===== config.mk =====
export PLATFORM = asap7
export DESIGN_NAME = cpu_sequencer
export DESIGN_NICKNAME = d
export VERILOG_FILES = /design/src/rtl/cpu_pkg.sv /design/src/rtl/cpu_instr_decoder.sv /design/src/rtl/cpu_sequencer.sv
export SDC_FILE = /design/constraint.sdc
export NUM_CORES = 1
export LEC_CHECK = 0
export ABC_CLOCK_PERIOD_IN_PS = 290
export BUFFER_PORTS_ARGS = -buffer_cell BUFx2_ASAP7_75t_R
export CAP_MARGIN = 20
export CORE_MARGIN = 1
export CORE_UTILIZATION = 50
export CORNER = TC
export DETAILED_ROUTE_END_ITERATION = 8
export PLACE_DENSITY = 0.87
export SLEW_MARGIN = 25
export SYNTH_ARGS = -nofsm -noshare
export SYNTH_HDL_FRONTEND = slang
export SYNTH_SLANG_ARGS = --single-unit

===== constraint.sdc =====
# times in ps, capacitances in fF
create_clock -name clk -period 290 [get_ports clk]
set_clock_uncertainty 20 [all_clocks]
set_input_delay 29 -clock clk [delete_from_list [all_inputs] [get_ports clk]]
set_output_delay 29 -clock clk [all_outputs]
set_load 10 [all_outputs]

===== src/rtl/cpu_pkg.sv =====
// rtl/cpu_pkg.sv - opcodes, state encodings and datapath select codes for the accumulator CPU sequencer
package cpu_pkg;

    // Opcode field values, instr[7:4]
    localparam logic [3:0] OP_NOP  = 4'h0;
    localparam logic [3:0] OP_LDI  = 4'h1;
    localparam logic [3:0] OP_STA  = 4'h2;
    localparam logic [3:0] OP_LDA  = 4'h3;
    localparam logic [3:0] OP_ADD  = 4'h4;
    localparam logic [3:0] OP_SUB  = 4'h5;
    localparam logic [3:0] OP_AND  = 4'h6;
    localparam logic [3:0] OP_OR   = 4'h7;
    localparam logic [3:0] OP_JMP  = 4'h8;
    localparam logic [3:0] OP_JZ   = 4'h9;
    localparam logic [3:0] OP_HALT = 4'hF;

    // Accumulator source select
    localparam logic [1:0] ACC_SEL_ALU = 2'd0;
    localparam logic [1:0] ACC_SEL_RF  = 2'd1;
    localparam logic [1:0] ACC_SEL_IMM = 2'd2;

    // ALU operation codes; operands are ACC and rf read_data1
    localparam logic [1:0] ALU_ADD = 2'd0;
    localparam logic [1:0] ALU_SUB = 2'd1;
    localparam logic [1:0] ALU_AND = 2'd2;
    localparam logic [1:0] ALU_OR  = 2'd3;

    // Sequencer states
    typedef enum logic [2:0] {
        ST_IDLE   = 3'd0,
        ST_FETCH  = 3'd1,
        ST_DECODE = 3'd2,
        ST_EXEC   = 3'd3,
        ST_WB     = 3'd4,
        ST_HALT   = 3'd5
    } state_t;

endpackage


===== src/rtl/cpu_instr_decoder.sv =====
// rtl/cpu_instr_decoder.sv - combinational opcode to control-bundle decoder
module cpu_instr_decoder
    import cpu_pkg::*;
(
    input  logic [3:0] opcode,
    output logic       acc_load,
    output logic [1:0] acc_sel,
    output logic [1:0] alu_op,
    output logic       is_jmp,
    output logic       is_jz,
    output logic       is_sta,
    output logic       is_halt,
    output logic       is_illegal
);

    // Pure decode of the opcode; select codes stay 0 for ops that do not load ACC
    always_comb begin
        acc_load   = 1'b0;
        acc_sel    = ACC_SEL_ALU;
        alu_op     = ALU_ADD;
        is_jmp     = 1'b0;
        is_jz      = 1'b0;
        is_sta     = 1'b0;
        is_halt    = 1'b0;
        is_illegal = 1'b0;
        case (opcode)
            OP_NOP: ;
            OP_LDI: begin
                acc_load = 1'b1;
                acc_sel  = ACC_SEL_IMM;
            end
            OP_STA: is_sta = 1'b1;
            OP_LDA: begin
                acc_load = 1'b1;
                acc_sel  = ACC_SEL_RF;
            end
            OP_ADD: begin
                acc_load = 1'b1;
                alu_op   = ALU_ADD;
            end
            OP_SUB: begin
                acc_load = 1'b1;
                alu_op   = ALU_SUB;
            end
            OP_AND: begin
                acc_load = 1'b1;
                alu_op   = ALU_AND;
            end
            OP_OR: begin
                acc_load = 1'b1;
                alu_op   = ALU_OR;
            end
            OP_JMP:  is_jmp  = 1'b1;
            OP_JZ:   is_jz   = 1'b1;
            OP_HALT: is_halt = 1'b1;
            default: is_illegal = 1'b1;
        endcase
    end

endmodule


===== src/rtl/cpu_sequencer.sv =====
// rtl/cpu_sequencer.sv - multi-cycle fetch/decode/exec/writeback control FSM for the 8-bit accumulator CPU
module cpu_sequencer
    import cpu_pkg::*;
#(
    parameter int WORD_W   = 8,
    parameter int OPCODE_W = 4,
    parameter int INDEX_W  = 4
) (
    input  logic               clk,
    input  logic               rst_n,
    input  logic               start,
    output logic               fetch_req,
    input  logic               fetch_ack,
    input  logic [WORD_W-1:0]  fetch_data,
    input  logic               acc_zero,
    output logic               pc_inc,
    output logic               pc_load,
    output logic [INDEX_W-1:0] rf_raddr1,
    output logic               rf_we,
    output logic [INDEX_W-1:0] rf_waddr,
    output logic               acc_load,
    output logic [1:0]         acc_sel,
    output logic [1:0]         alu_op,
    output logic               busy,
    output logic               halted,
    output logic               illegal
);

    state_t              state_q, state_d;
    logic [WORD_W-1:0]   ir_q, ir_d;
    logic                acc_zero_q, acc_zero_d;

    logic [OPCODE_W-1:0] opcode;
    logic [INDEX_W-1:0]  index;

    logic                dec_acc_load;
    logic [1:0]          dec_acc_sel;
    logic [1:0]          dec_alu_op;
    logic                dec_is_jmp;
    logic                dec_is_jz;
    logic                dec_is_sta;
    logic                dec_is_halt;
    logic                dec_is_illegal;

    assign opcode = ir_q[WORD_W-1 -: OPCODE_W];
    assign index  = ir_q[INDEX_W-1:0];

    cpu_instr_decoder u_decoder (
        .opcode     (opcode),
        .acc_load   (dec_acc_load),
        .acc_sel    (dec_acc_sel),
        .alu_op     (dec_alu_op),
        .is_jmp     (dec_is_jmp),
        .is_jz      (dec_is_jz),
        .is_sta     (dec_is_sta),
        .is_halt    (dec_is_halt),
        .is_illegal (dec_is_illegal)
    );

    // State, instruction register and captured zero flag
    always_ff @(posedge clk or negedge rst_n) begin
        if (!rst_n) begin
            state_q    <= ST_IDLE;
            ir_q       <= '0;
            acc_zero_q <= 1'b0;
        end else begin
            state_q    <= state_d;
            ir_q       <= ir_d;
            acc_zero_q <= acc_zero_d;
        end
    end

    // Next-state logic; IR only loads on an ack seen in FETCH.
    // acc_zero is captured on the DECODE->EXEC edge: ACC cannot change between
    // DECODE and EXEC, so this is the EXEC-cycle value while keeping every
    // output a function of registers only.
    always_comb begin
        state_d    = state_q;
        ir_d       = ir_q;
        acc_zero_d = acc_zero_q;
        case (state_q)
            ST_IDLE: begin
                if (start) begin
                    state_d = ST_FETCH;
                end
            end
            ST_FETCH: begin
                if (fetch_ack) begin
                    ir_d    = fetch_data;
                    state_d = ST_DECODE;
                end
            end
            ST_DECODE: begin
                acc_zero_d = acc_zero;
                state_d    = ST_EXEC;
            end
            ST_EXEC: begin
                if (dec_is_halt) begin
                    state_d = ST_HALT;
                end else if (dec_is_sta) begin
                    state_d = ST_WB;
                end else begin
                    state_d = ST_FETCH;
                end
            end
            ST_WB:   state_d = ST_FETCH;
            ST_HALT: state_d = ST_HALT;
            default: state_d = ST_IDLE;
        endcase
    end

    // Output decode from state and IR; everything idles at 0 outside its state
    always_comb begin
        fetch_req = 1'b0;
        pc_inc    = 1'b0;
        pc_load   = 1'b0;
        rf_raddr1 = '0;
        rf_we     = 1'b0;
        rf_waddr  = '0;
        acc_load  = 1'b0;
        acc_sel   = ACC_SEL_ALU;
        alu_op    = ALU_ADD;
        busy      = 1'b0;
        halted    = 1'b0;
        illegal   = 1'b0;
        case (state_q)
            ST_FETCH: begin
                busy      = 1'b1;
                fetch_req = 1'b1;
            end
            ST_DECODE: begin
                busy      = 1'b1;
                rf_raddr1 = index;
            end
            ST_EXEC: begin
                busy      = 1'b1;
                rf_raddr1 = index;
                acc_load  = dec_acc_load;
                acc_sel   = dec_acc_sel;
                alu_op    = dec_alu_op;
                illegal   = dec_is_illegal;
                if (dec_is_halt) begin
                    pc_inc = 1'b0;
                end else if (dec_is_jmp) begin
                    pc_load = 1'b1;
                end else if (dec_is_jz) begin
                    pc_load = acc_zero_q;
                    pc_inc  = ~acc_zero_q;
                end else begin
                    pc_inc = 1'b1;
                end
            end
            ST_WB: begin
                busy      = 1'b1;
                rf_raddr1 = index;
                rf_we     = 1'b1;
                rf_waddr  = index;
            end
            ST_HALT: halted = 1'b1;
            default: ;
        endcase
    end

endmodule


### After elaboration in Yosys (flattened, before gate mapping)

Cells that the tools add are included.
W data, S select, Z words.

* equal/unequal tests: 17
* muxes and demuxes: 31
* bitwise logic cells: 1
* reduce and logical (&&, ||, !) cells: 8

Operators by type and width (number)
* $mux W1: 20
* $pmux W3 S6: 1
* $eq A4 B3 Y1 const B: 4
* $eq A4 B4 Y1 const B: 3
* $mux W3: 4
* $reduce_or A11 Y1: 1
* $eq A4 B2 Y1 const B: 2
* $mux W4: 2
* $eq A3 B2 Y1 const B: 2
* $eq A3 B3 Y1 const B: 2
* $pmux W2 S3: 1
* $reduce_or A6 Y1: 1
* $eq A4 B1 Y1 const B: 1
* $logic_not A4 Y1: 1
* $mux W2: 2
* $ne A2 B2 Y1 const B: 2
* $pmux W2 S2: 1
* $reduce_and A2 Y1: 2
* $reduce_or A4 Y1: 1
* $eq A3 B1 Y1 const B: 1
* $logic_not A3 Y1: 1
* $reduce_or A3 Y1: 1
* $not A1 Y1: 1

* register bits after elaboration: 12
* input port bits: 13
* output and inout bits: 20
* word-level logic and storage cells: 60

### Longest topological paths before layout

Gate-level depths: netlist of run 1.

* word-level depth: 6
* mapped depth: 6
* mapped depth without buffers: 4

### By module

Synthesis of run 1 repeated with hierarchy kept, for this count alone.

* cells, all modules: 106
* area, all modules: 12.874 µm²

Modules (own cells, without submodules)
* cpu_sequencer: times used 1, cells an instance 87, area each 10.964 µm², seq. area each 4.549 µm²
* cpu_instr_decoder: times used 1, cells an instance 19, area each 1.910 µm², seq. area each 0.000 µm²

### Worst setup path after synthesis of run 1

Ideal clock, no wire load.

* path kind: flip-flop to output port
* start: reg state_q[0]
* end: out rf_raddr1[0]
* arrival time: 234.6 ps
* required time: 241.0 ps
* path slack: 6.4 ps
* stages on the path, launching flop included: 6
* path buffers: 1
* cells stage by stage: DFFASRHQNx1 NAND2x1 OR2x2 BUFx3 OA21x2 NOR2x1

* cells in the longest elaborated chain, start to end: 3
* elaborated cells between the ends (all ways): 5
* those cells by class: 3 x eq/ne; 1 x mux; 1 x reduce/logical

RTL lines
* start: declaration: line cpu_sequencer.sv:29 `state_t state_q, state_d;`
* start signal: assignment: line cpu_sequencer.sv:67 `state_q <= state_d;`
* $eq A3 B2 Y1 / $eq A3 B3 Y1 (equally long branches): line cpu_sequencer.sv:126 `case (state_q)`
* $reduce_or A3 Y1 (no line) (*)
* $mux W4 (*): line cpu_sequencer.sv:126
* end: declaration: line cpu_sequencer.sv:18 `output logic [INDEX_W-1:0] rf_raddr1,`

Every way passes the cells marked *; elsewhere a longest branch is shown, timed or not.

### Final worst setup path of run 1

* start: reg state_q[1]
* end: out acc_sel[1]

* cells in the longest elaborated chain, start to end: 2

RTL lines
* $eq A3 B2 Y1: line cpu_sequencer.sv:126
* $mux W2: line cpu_sequencer.sv:126
* end: declaration: line cpu_sequencer.sv:22 `output logic [1:0] acc_sel,`

Every way passes these cells.

==> reports/metrics.yaml, run 1 <==
status: "finished with violations"
violations: "setup timing"
pin_count: 33
clk_pin_slew_ps: 24
die_w_um: 6.86
via_per_inst: 5.64
cp_data_arrival_time_ps: 254
hold_end: "ir_q[3]"
cts-root-buf: "BUFx2"
r2r.worst_path.cells: 8
seq_area_frac_synth_pct: 38.5
post-place-ws_ps: 13.9
synth.distinct_cells: 25
grt_pass1_vias: 994
portBuffers: 32
cts_tree: "built"
fin_crit_sh_pct: 105
nets: 178
worstHoldStart: "fetch_data[3]"
hp-class: "input pin to flop"
end_kind: "primary output"
worst_pin_slew_ps: 54.8
r2r-end: "ir_q[5]"
start_util_pct: 53.5
synthArstFlopShare_pct: 100
areaGrowthSynthToFinish_pct: 63.1
power.density_mw_per_mm2: 25000
p_leak_nw: 18.6
grt_max_degree: 17
netlist_instances: 92
ant_nets: 0
track_usage_pct: 7.60
overflow: 0
maxSlewHeadroom_pct: 82.9
rows: 17
hold_ws_ps: 1.72
grt_setup_unrepaired: "yes"
core-area_sq_um: 22.1
die_area_sq_um: 47.1
grt_pass1_wl_um: 460
ys.flop_type: "DFFASRHQNx1"
clk_path_buf_depth: 2
fin_ws_ps: -13.1
synth-seq-cells: 12
wirelength_um: 308
gp_congestion: 0.470
cp_max_fo: 8
cts_buffers: 3
period_needed_ps: 303
final_layout_size_suffix_gt1_share_pct: 53.0
htreeDepth: 1
required_ps: 241
irDropWorstVdd_uv: 11400
hold_path_depth: 3
reg2reg_slack_ps: 14
first_pass_iters: 2
worstSetupPathType: "flop to primary output"
antenna_cells: 0
slew_viol_final: 0
rr_startpoint: "state_q[0]"
yosys_warnings: 1
clkLatencyLatePin_ps: 42
clock_sink_count: 12
syn_area_sq_um: 11.8
setup-violations-final: 11
drt_first_iter_violations: 2
drc: 0
postSynthAreaPerCell_sq_um: 0.128
dieHeight_um: 6.86
place_hpwl_um: 192
wl_per_cell_um: 1.56
hold_viol: 0
max_freq_mhz: 3300
dr_total_vias: 1117
drv_cap: 0
cp-start-kind: "flop"
## timing repair
| item | CTS | global route |
|---|---|---|
| endpoints found under the hold margin | 21 | 1 |
| setup buffers | 3 | 8 |
| hold buffers | 12 | 1 |
| gates resized for setup | 41 | 12 |
| pin swaps | 2 | 8 |
| setup endpoints to repair | 17 | 17 |
## report_power, final
part           internal [mW]  switching [mW]
Sequential            0.0800          0.0221
Clock                 0.0221          0.0171
Combinational          0.154           0.186
## worst max-delay path by stage
stage,start,end
after floorplan,state_q[0],rf_raddr1[0]
after global placement,state_q[0],rf_raddr1[3]
after detailed placement,state_q[0],rf_raddr1[2]
after CTS,state_q[1],acc_sel[0]
after global routing,state_q[1],acc_sel[1]
final,state_q[1],acc_sel[1]
## cells in the mapped netlist (2+ instances only)
master | count | area share (%)
AND2x2 | 2 | 1.5
NAND2x1 | 3 | 2.2
OA211x2 | 2 | 2.0
AO21x2 | 2 | 1.7
OR5x2 | 2 | 2.2
BUFx6f | 3 | 3.7
OR2x2 | 3 | 2.2
DFFASRHQNx1 | 12 | 39
AO21x1 | 10 | 7.4
NOR2x1 | 21 | 16
INVx1 | 9 | 3.3
BUFx3 | 2 | 1.5
OR3x1 | 2 | 1.5
AND4x1 | 3 | 2.6
AND3x1 | 6 | 4.4
## layout by cell type, fill, tap and decap left out
master,n
INVx1,8
AND2x2,2
TIEHIx1,12
NOR2x1,21
INVx5,1
DFFASRHQNx1,12
OR5x2,2
AOI21x1,1
AO21x2,2
AND3x4,1
AND4x2,1
OR3x1,2
NAND2x1,3
OR4x2,1
OA21x2,1
BUFx6f,20
BUFx2,31
AND3x1,5
AO21x1,10
XNOR2x2,1
BUFx8,1
AND4x1,3
INVx2,2
OA211x2,2
OR2x2,3
BUFx3,15
BUFx4f,1
## per-stage QoR
step | std cells | cell area (sq um) | TNS (ps) | total power, mW | util, %
2_1_floorplan | 103 | 12.3 | 0 | 0.333 | -
3_3_place_gp | 170 | 15.4 | 0 | 0.362 | 69.7
3_5_place_dp | 170 | 15.4 | 0 | 0.366 | 69.7
4_1_cts | 189 | 18.0 | -37.7 | 0.441 | 81.5
5_1_grt | 198 | 19.3 | -150 | 0.493 | 87.3
6_report | 198 | 19.3 | -86.4 | 0.481 | 87.3
## kinds of logic (layout without fill, tap and decap cells)
logic type	Yosys count	count (layout)	synth area share, %
AOI/OAI and AO/OA	16	16	13.0
xor gates and xnor gates	1	1	1.36
buffers and inverters	18	79	12.6
DFF	12	12	38.5
other	1	12	0.370
and+or+nand+nor	44	44	34.2
## critical path: stages (launching register included)
cell	delay, ps
DFFASRHQNx1	64
BUFx6f	26
OR4x2	48
OR2x2	31
NOR2x1	16
BUFx6f	24
## registers in the layout, summed over array words and instances (netlist names)
signal / cells
acc_zero_q: 1
ir_q: 8
state_q: 3
## layout make-up
| type | instances | area (sq um) |
|---|---|---|
| clock buffer | 4 | 0.394 |
| fill | 94 | 2.80 |
| inverter | 11 | 0.569 |
| multi-input combinational | 61 | 5.85 |
| sequential | 12 | 4.55 |
| tap | 34 | 0.991 |
| tie | 12 | 0.525 |
| timing repair buffer | 64 | 6.39 |
## routing by layer
metal	global-route usage, %	vias to the layer above	wire length (um)
M1	-	430	-
M3	15.7	75	157
M5	3.50	0	17
M2	15.2	583	107
M6	0	0	0
M7	0	-	0
M4	2.74	29	26
(Power assumes the default switching activity.)
==> run 2: changes to the inputs <==
--- a/config.mk
+++ b/config.mk
@@ -12,7 +12,7 @@
 export CORE_UTILIZATION = 50
 export CORNER = TC
 export DETAILED_ROUTE_END_ITERATION = 8
-export PLACE_DENSITY = 0.87
+export PLACE_DENSITY = 0.8
 export SLEW_MARGIN = 25
 export SYNTH_ARGS = -nofsm -noshare
 export SYNTH_HDL_FRONTEND = slang
==> run 2 against run 1 <==
- highest routed layer unchanged
- utilization is 1.9 points lower
- sequential power about the same
- combinational power is 5% lower
- via count decreased by 1.7%
- maximum frequency up 1.4%
- power decreased by 3.7%
- sequential share of layout area is 0.51 points higher
- critical path type unchanged
- the flow still finishes with violations (setup timing)
==> reports/metrics.yaml, run 2 (synthesized netlist as in run 1, its figures left out) <==
status: "finished with violations"
violations: "setup timing"
final_layout_size_suffix_gt1_share_pct: 51.9  # -1.2 points
largest_reg_flops: 8  # unchanged
cts-root-buf: "BUFx2"
drt_first_iter_violations: 15  # +13
cp-start-kind: "flop"
overflow: 0  # unchanged
ant_nets: 0  # unchanged
final_common_cell: "BUFx2"
largest-register: "ir_q"
core-area_sq_um: 22.1  # unchanged
grt_pass1_vias: 1113  # +12%
grt_max_degree: 13  # -4
place_hpwl_um: 191  # -0.47%
pin_count: 33  # unchanged
setup-violations-final: 10  # -1
wirelength_um: 292  # -5.2%
via_per_inst: 5.66  # +0.33%
power.density_mw_per_mm2: 24600  # -1.6%
final_cell_mix: "30 x BUFx2, 21 x NOR2x1, 19 x BUFx6f"
crit_chain: "BUFx6f -> OR4x2 -> OR2x2 -> NOR2x1 -> BUFx6f"
final_area_sq_um: 18.9  # -2.1%
track_usage_pct: 7.95  # +0.35 points
clk_pin_slew_ps: 23  # about the same
maxSlewHeadroom_pct: 83.5  # +0.64 points
nets: 174  # -2.2%
crit_slowest_cell: "DFFASRHQNx1"
required_ps: 241  # about the same
start_util_pct: 53.5  # unchanged
die_w_um: 6.86  # unchanged
end_kind: "primary output"
dieHeight_um: 6.86  # unchanged
antenna_cells: 0  # unchanged
max_stage_delay_ps: 63  # about the same
clock_sink_count: 12  # unchanged
max_freq_mhz: 3350  # +1.4%
cts_tree: "built"
portBuffers: 32  # unchanged
grt_pass1_wl_um: 493  # +7.2%
wl_per_cell_um: 1.51  # -3.2%
top_regs: "ir_q: 8 flops, state_q: 3 flops, acc_zero_q: 1 flops"
die_area_sq_um: 47.1  # unchanged
totalPowerFinal_mw: 0.463  # -3.7%
hp-class: "input pin to flop"
hold_viol: 0  # unchanged
placed_area_sq_um: 15.5  # +1.1%
fin_crit_sh_pct: 103  # -1.4 points
grt_setup_unrepaired: "yes"
crit_path_frequent_cell: "BUFx6f"
dr_total_vias: 1098  # -1.7%
rows: 17  # unchanged
hold_ws_ps: 2.32  # +0.599 ps
p_leak_nw: 18.2  # -2.3%
slew_viol_final: 0  # unchanged
cp_max_fo: 7  # -1
clkLatencyLatePin_ps: 41  # about the same
first_pass_iters: 2  # unchanged
irDropWorstVdd_uv: 9620  # -16%
post-place-ws_ps: 20.3  # +6.36 ps
cp_data_arrival_time_ps: 250  # -4 ps
clk_path_buf_depth: 2  # unchanged
worst_pin_slew_ps: 52.8  # -2.04 ps
htreeDepth: 1  # unchanged
worstSetupPathType: "flop to primary output"
drv_cap: 0  # unchanged
period_needed_ps: 299  # -4.20 ps
areaGrowthSynthToFinish_pct: 59.6
fin_ws_ps: -8.88  # +4.20 ps
drc: 0  # unchanged
gp_congestion: 0.490  # +4.2%
cts_buffers: 3  # unchanged
finish.utilization_pct: 85.5  # -1.9 points
run 2: changes by cell type in the layout (fill, tap and decap cells not counted), sizes merged:
cell  delta
BUF      -4
run 2: cell type report:
| cell class | instances | area [sq um] |
|---|---|---|
| Timing Repair Buffer | 60 | 5.99 |
| Multi-Input combinational cell | 61 | 5.85 |
| Sequential cell | 12 | 4.55 |
| Fill cell | 97 | 3.21 |
| Tap cell | 34 | 0.991 |
| Inverter | 11 | 0.554 |
| Tie cell | 12 | 0.525 |
| Clock buffer | 4 | 0.394 |
run 2: worst max-delay path: cells and delay by family, from the launching register on:
kind,cells,cell delay (ps)
and+or+nand+nor,3,93
buffers and inverters,2,50
DFF,1,63
run 2: repair_timing:
action,CTS,global route
pin swaps,4,4
resized for setup,41,15
setup buffers,5,1
endpoints found under the setup margin,17,16
endpoints found under the hold margin,21,0
gates cloned,0,0
hold buffers,12,0
run 2: layer usage:
metal	up-vias	routed length, um	global-route usage [%]
M7	-	0	0
M2	565	100	15.6
M5	0	17	3.50
M1	422	-	-
M4	26	25	3.00
M6	0	0	0
M3	85	148	16.6
run 2: path summary, 6_finish.rpt:
path,startpoint,end,slack [ps],cells after the start
max reg2reg,ir_q[6],state_q[0],38,5
min in group asynchronous,rst_n,ir_q[3],12,4
min reg2reg,acc_zero_q,acc_zero_q,59,2
max,state_q[1],acc_sel[1],-9,5
max in group asynchronous,rst_n,state_q[2],220,4
min,fetch_data[6],ir_q[6],2,3
run 2: metrics by stage:
stage | TNS [ps] | instances
floorplan | 0 | 103
global placement | 0 | 172
detailed placement | 0 | 172
CTS | -27.0 | 193
global route | -139 | 194
finish | -44.8 | 194
run 2: power by group:
group	internal, mW	switching [mW]
clock	0.0221	0.0168
sequential	0.0800	0.0210
combinational	0.142	0.181
==> run 3: changes to the inputs <==
--- a/config.mk
+++ b/config.mk
@@ -5,11 +5,12 @@
 export SDC_FILE = /design/constraint.sdc
 export NUM_CORES = 1
 export LEC_CHECK = 0
+export ABC_AREA = 1
 export ABC_CLOCK_PERIOD_IN_PS = 290
 export BUFFER_PORTS_ARGS = -buffer_cell BUFx2_ASAP7_75t_R
 export CAP_MARGIN = 20
 export CORE_MARGIN = 1
-export CORE_UTILIZATION = 50
+export CORE_UTILIZATION = 51
 export CORNER = TC
 export DETAILED_ROUTE_END_ITERATION = 8
 export PLACE_DENSITY = 0.8
==> run 3 against run 2 <==
- the run still ends with setup timing unresolved
- register-to-register slack got worse by 27 ps
- via count increased by 15%
- flip-flop and latch count unchanged
==> reports/metrics.yaml, run 3 <==
status: "finished with violations"
violations: "setup timing"
totalPowerFinal_mw: 0.569  # +23%
synth.distinct_cells: 25  # unchanged
fin_ws_ps: -6.17  # +2.71 ps
worstHoldStart: "acc_zero"
wl_per_cell_um: 1.68  # +12%
dr_total_vias: 1265  # +15%
worstSetupPathType: "flop to primary output"
cp_data_arrival_time_ps: 247  # -3 ps
synth_top_cells_by_count: "27 x NOR2x1, 12 x DFFASRHQNx1, 10 x INVx1"
postSynthAreaPerCell_sq_um: 0.133  # +3.4%
r2r-end: "ir_q[2]"
final_common_cell: "BUFx2"
drc: 0  # unchanged
first_pass_iters: 2  # unchanged
yosys_warnings: 1  # unchanged
ant_nets: 0  # unchanged
yosys.area.top_type: "DFFASRHQNx1"
clkLatencyLatePin_ps: 43  # +2 ps
clock_sink_count: 12  # unchanged
core-area_sq_um: 24.7  # +12%
cp-start-kind: "flop"
grt_pass1_vias: 1191  # +7.0%
endpoint: "illegal"
start_util_pct: 54.9  # +1.4 points
worst_pin_slew_ps: 88.1  # +35.3 ps
hold_viol: 0  # unchanged
drt_first_iter_violations: 4  # -11
slew_viol_final: 0  # unchanged
yosys.cell_count.top_type: "NOR2x1"
setup-violations-final: 11  # +1
clk_pin_slew_ps: 25  # about the same
max_freq_mhz: 3380  # +0.91%
overflow: 0  # unchanged
fin_crit_sh_pct: 102  # -0.93 points
synth-seq-cells: 12  # unchanged
syn_area_sq_um: 13.5  # +15%
end_kind: "primary output"
crit_chain: "INVx1 -> NAND2x1 -> NOR2x2 -> AND4x1 -> BUFx6f"
reg2reg_slack_ps: 11  # -27 ps
r2r.worst_path.cells: 7  # +2
htreeDepth: 1  # unchanged
grt_max_degree: 13  # unchanged
top_regs: "ir_q: 8 flops, state_q: 3 flops, acc_zero_q: 1 flops"
max_stage_delay_ps: 69  # +5 ps
final_cell_mix: "29 x BUFx2, 25 x NOR2x1, 25 x BUFx3"
antenna_cells: 0  # unchanged
cts-root-buf: "BUFx2"
die_w_um: 7.15  # +4.3%
rows: 18  # +1
grt_setup_unrepaired: "yes"
yosysTopAreaCellShare_pct: 33.6  # -4.9 points
final_layout_size_suffix_gt1_share_pct: 52.2  # +0.30 points
maxSlewHeadroom_pct: 72.5  # -11 points
hold_path_depth: 3  # unchanged
dieHeight_um: 7.15  # +4.3%
cts_tree: "built"
clk_path_buf_depth: 2  # unchanged
power.density_mw_per_mm2: 25900  # +5.5%
place_hpwl_um: 206  # +8.1%
portBuffers: 32  # unchanged
ys.flop_type: "DFFASRHQNx1"
crit_slowest_cell: "DFFASRHQNx1"
largest-register: "ir_q"
cp_max_fo: 8  # +1
largest_reg_flops: 8  # unchanged
period_needed_ps: 296  # -2.71 ps
netlist_instances: 102  # +11%
cts_buffers: 3  # unchanged
track_usage_pct: 8.17  # +0.22 points
fillers: 104  # +7.2%
drv_cap: 0  # unchanged
finish.utilization_pct: 89.0  # +3.5 points
areaGrowthSynthToFinish_pct: 62.1
pin_count: 33  # unchanged
rr_startpoint: "state_q[2]"
hp-class: "input pin to flop"
via_per_inst: 5.75  # +1.6%
die_area_sq_um: 51.2  # +8.7%
irDropWorstVdd_uv: 14300  # +49%
grt_pass1_wl_um: 525  # +6.5%
setup.worst_path.start: "state_q[1]"
gp_congestion: 0.477  # -2.7%
wirelength_um: 370  # +27%
synthArstFlopShare_pct: 100  # unchanged
p_leak_nw: 20.5  # +13%
nets: 198  # +14%
yosys-top-cells-area: "DFFASRHQNx1 34%, NOR2x1 17%, NOR3x1 11%, OA21x2 6.0%, NAND2x1 4.5%"
required_ps: 241  # about the same
seq_area_frac_synth_pct: 33.6  # -4.9 points
-- run 3: worst min-delay path by stage --
stage,slack [ps],endpoint
after global routing,-0.03,acc_zero_q
after CTS,3,acc_zero_q
after floorplan,-12,acc_zero_q
after global placement,14,ir_q[1]
final,1,acc_zero_q
after detailed placement,14,ir_q[0]
-- run 3: report_power, final --
group	internal, mW	switching [mW]	leakage, nW
logic	0.171	0.248	17.9
clock network	0.0221	0.0182	0.443
registers	0.0828	0.0265	2.18
-- run 3: metal layers --
metal  vias up  wire length, um  track usage, %
M7           -                0               0
M6           0                0               0
M5           0               16            3.63
M4          34               34            2.56
M3          96              206            18.0
M2         657              112            15.5
M1         478                -               -
-- run 3: cells by family after synthesis --
kind of cell,count (synthesis),share of synthesized area [%]
DFF,12,33.6
AOI/OAI and AO/OA,15,12.5
other,1,0.323
buffers and inverters,15,7.43
and+or+nand+nor,59,46.2
-- run 3: cell type report --
cell class | count | area (sq um) | share of cell area (%)
Clock buffer | 4 | 0.394 | 1.79
Inverter | 13 | 0.671 | 3.05
Multi-Input combinational cell | 74 | 8.06 | 36.7
Sequential cell | 12 | 4.55 | 20.7
Tap cell | 36 | 1.05 | 4.78
Tie cell | 12 | 0.525 | 2.39
Timing Repair Buffer | 69 | 6.71 | 30.5
-- run 3: repair_timing --
action,4_1_cts,5_1_grt
setup buffers,9,9
pin swaps,4,9
hold buffers,13,0
setup endpoints to repair,19,19
endpoints found under the hold margin,23,0
resized for setup,37,18
-- run 3: metrics by stage --
stage / area, sq um / hold WS, ps / setup TNS, ps / cells / setup WS [ps]
floorplan: 14.0 / -12.2 / 0 / 113 / 8.81
global placement: 17.6 / 14.5 / 0 / 185 / 24.5
detailed placement: 17.6 / 14.4 / 0 / 185 / 20.5
CTS: 20.7 / 2.76 / -40.5 / 211 / -7.46
global route: 22.0 / -0.0313 / -156 / 220 / -14.6
finish: 22.0 / 1.07 / -43.5 / 220 / -6.17
-- run 3: worst max-delay path: cells and delay by family (launching register included) --
kind | cells | cell delay [ps]
buffers and inverters | 2 | 47
AND/OR/NAND/NOR | 3 | 86
flip-flops | 1 | 69
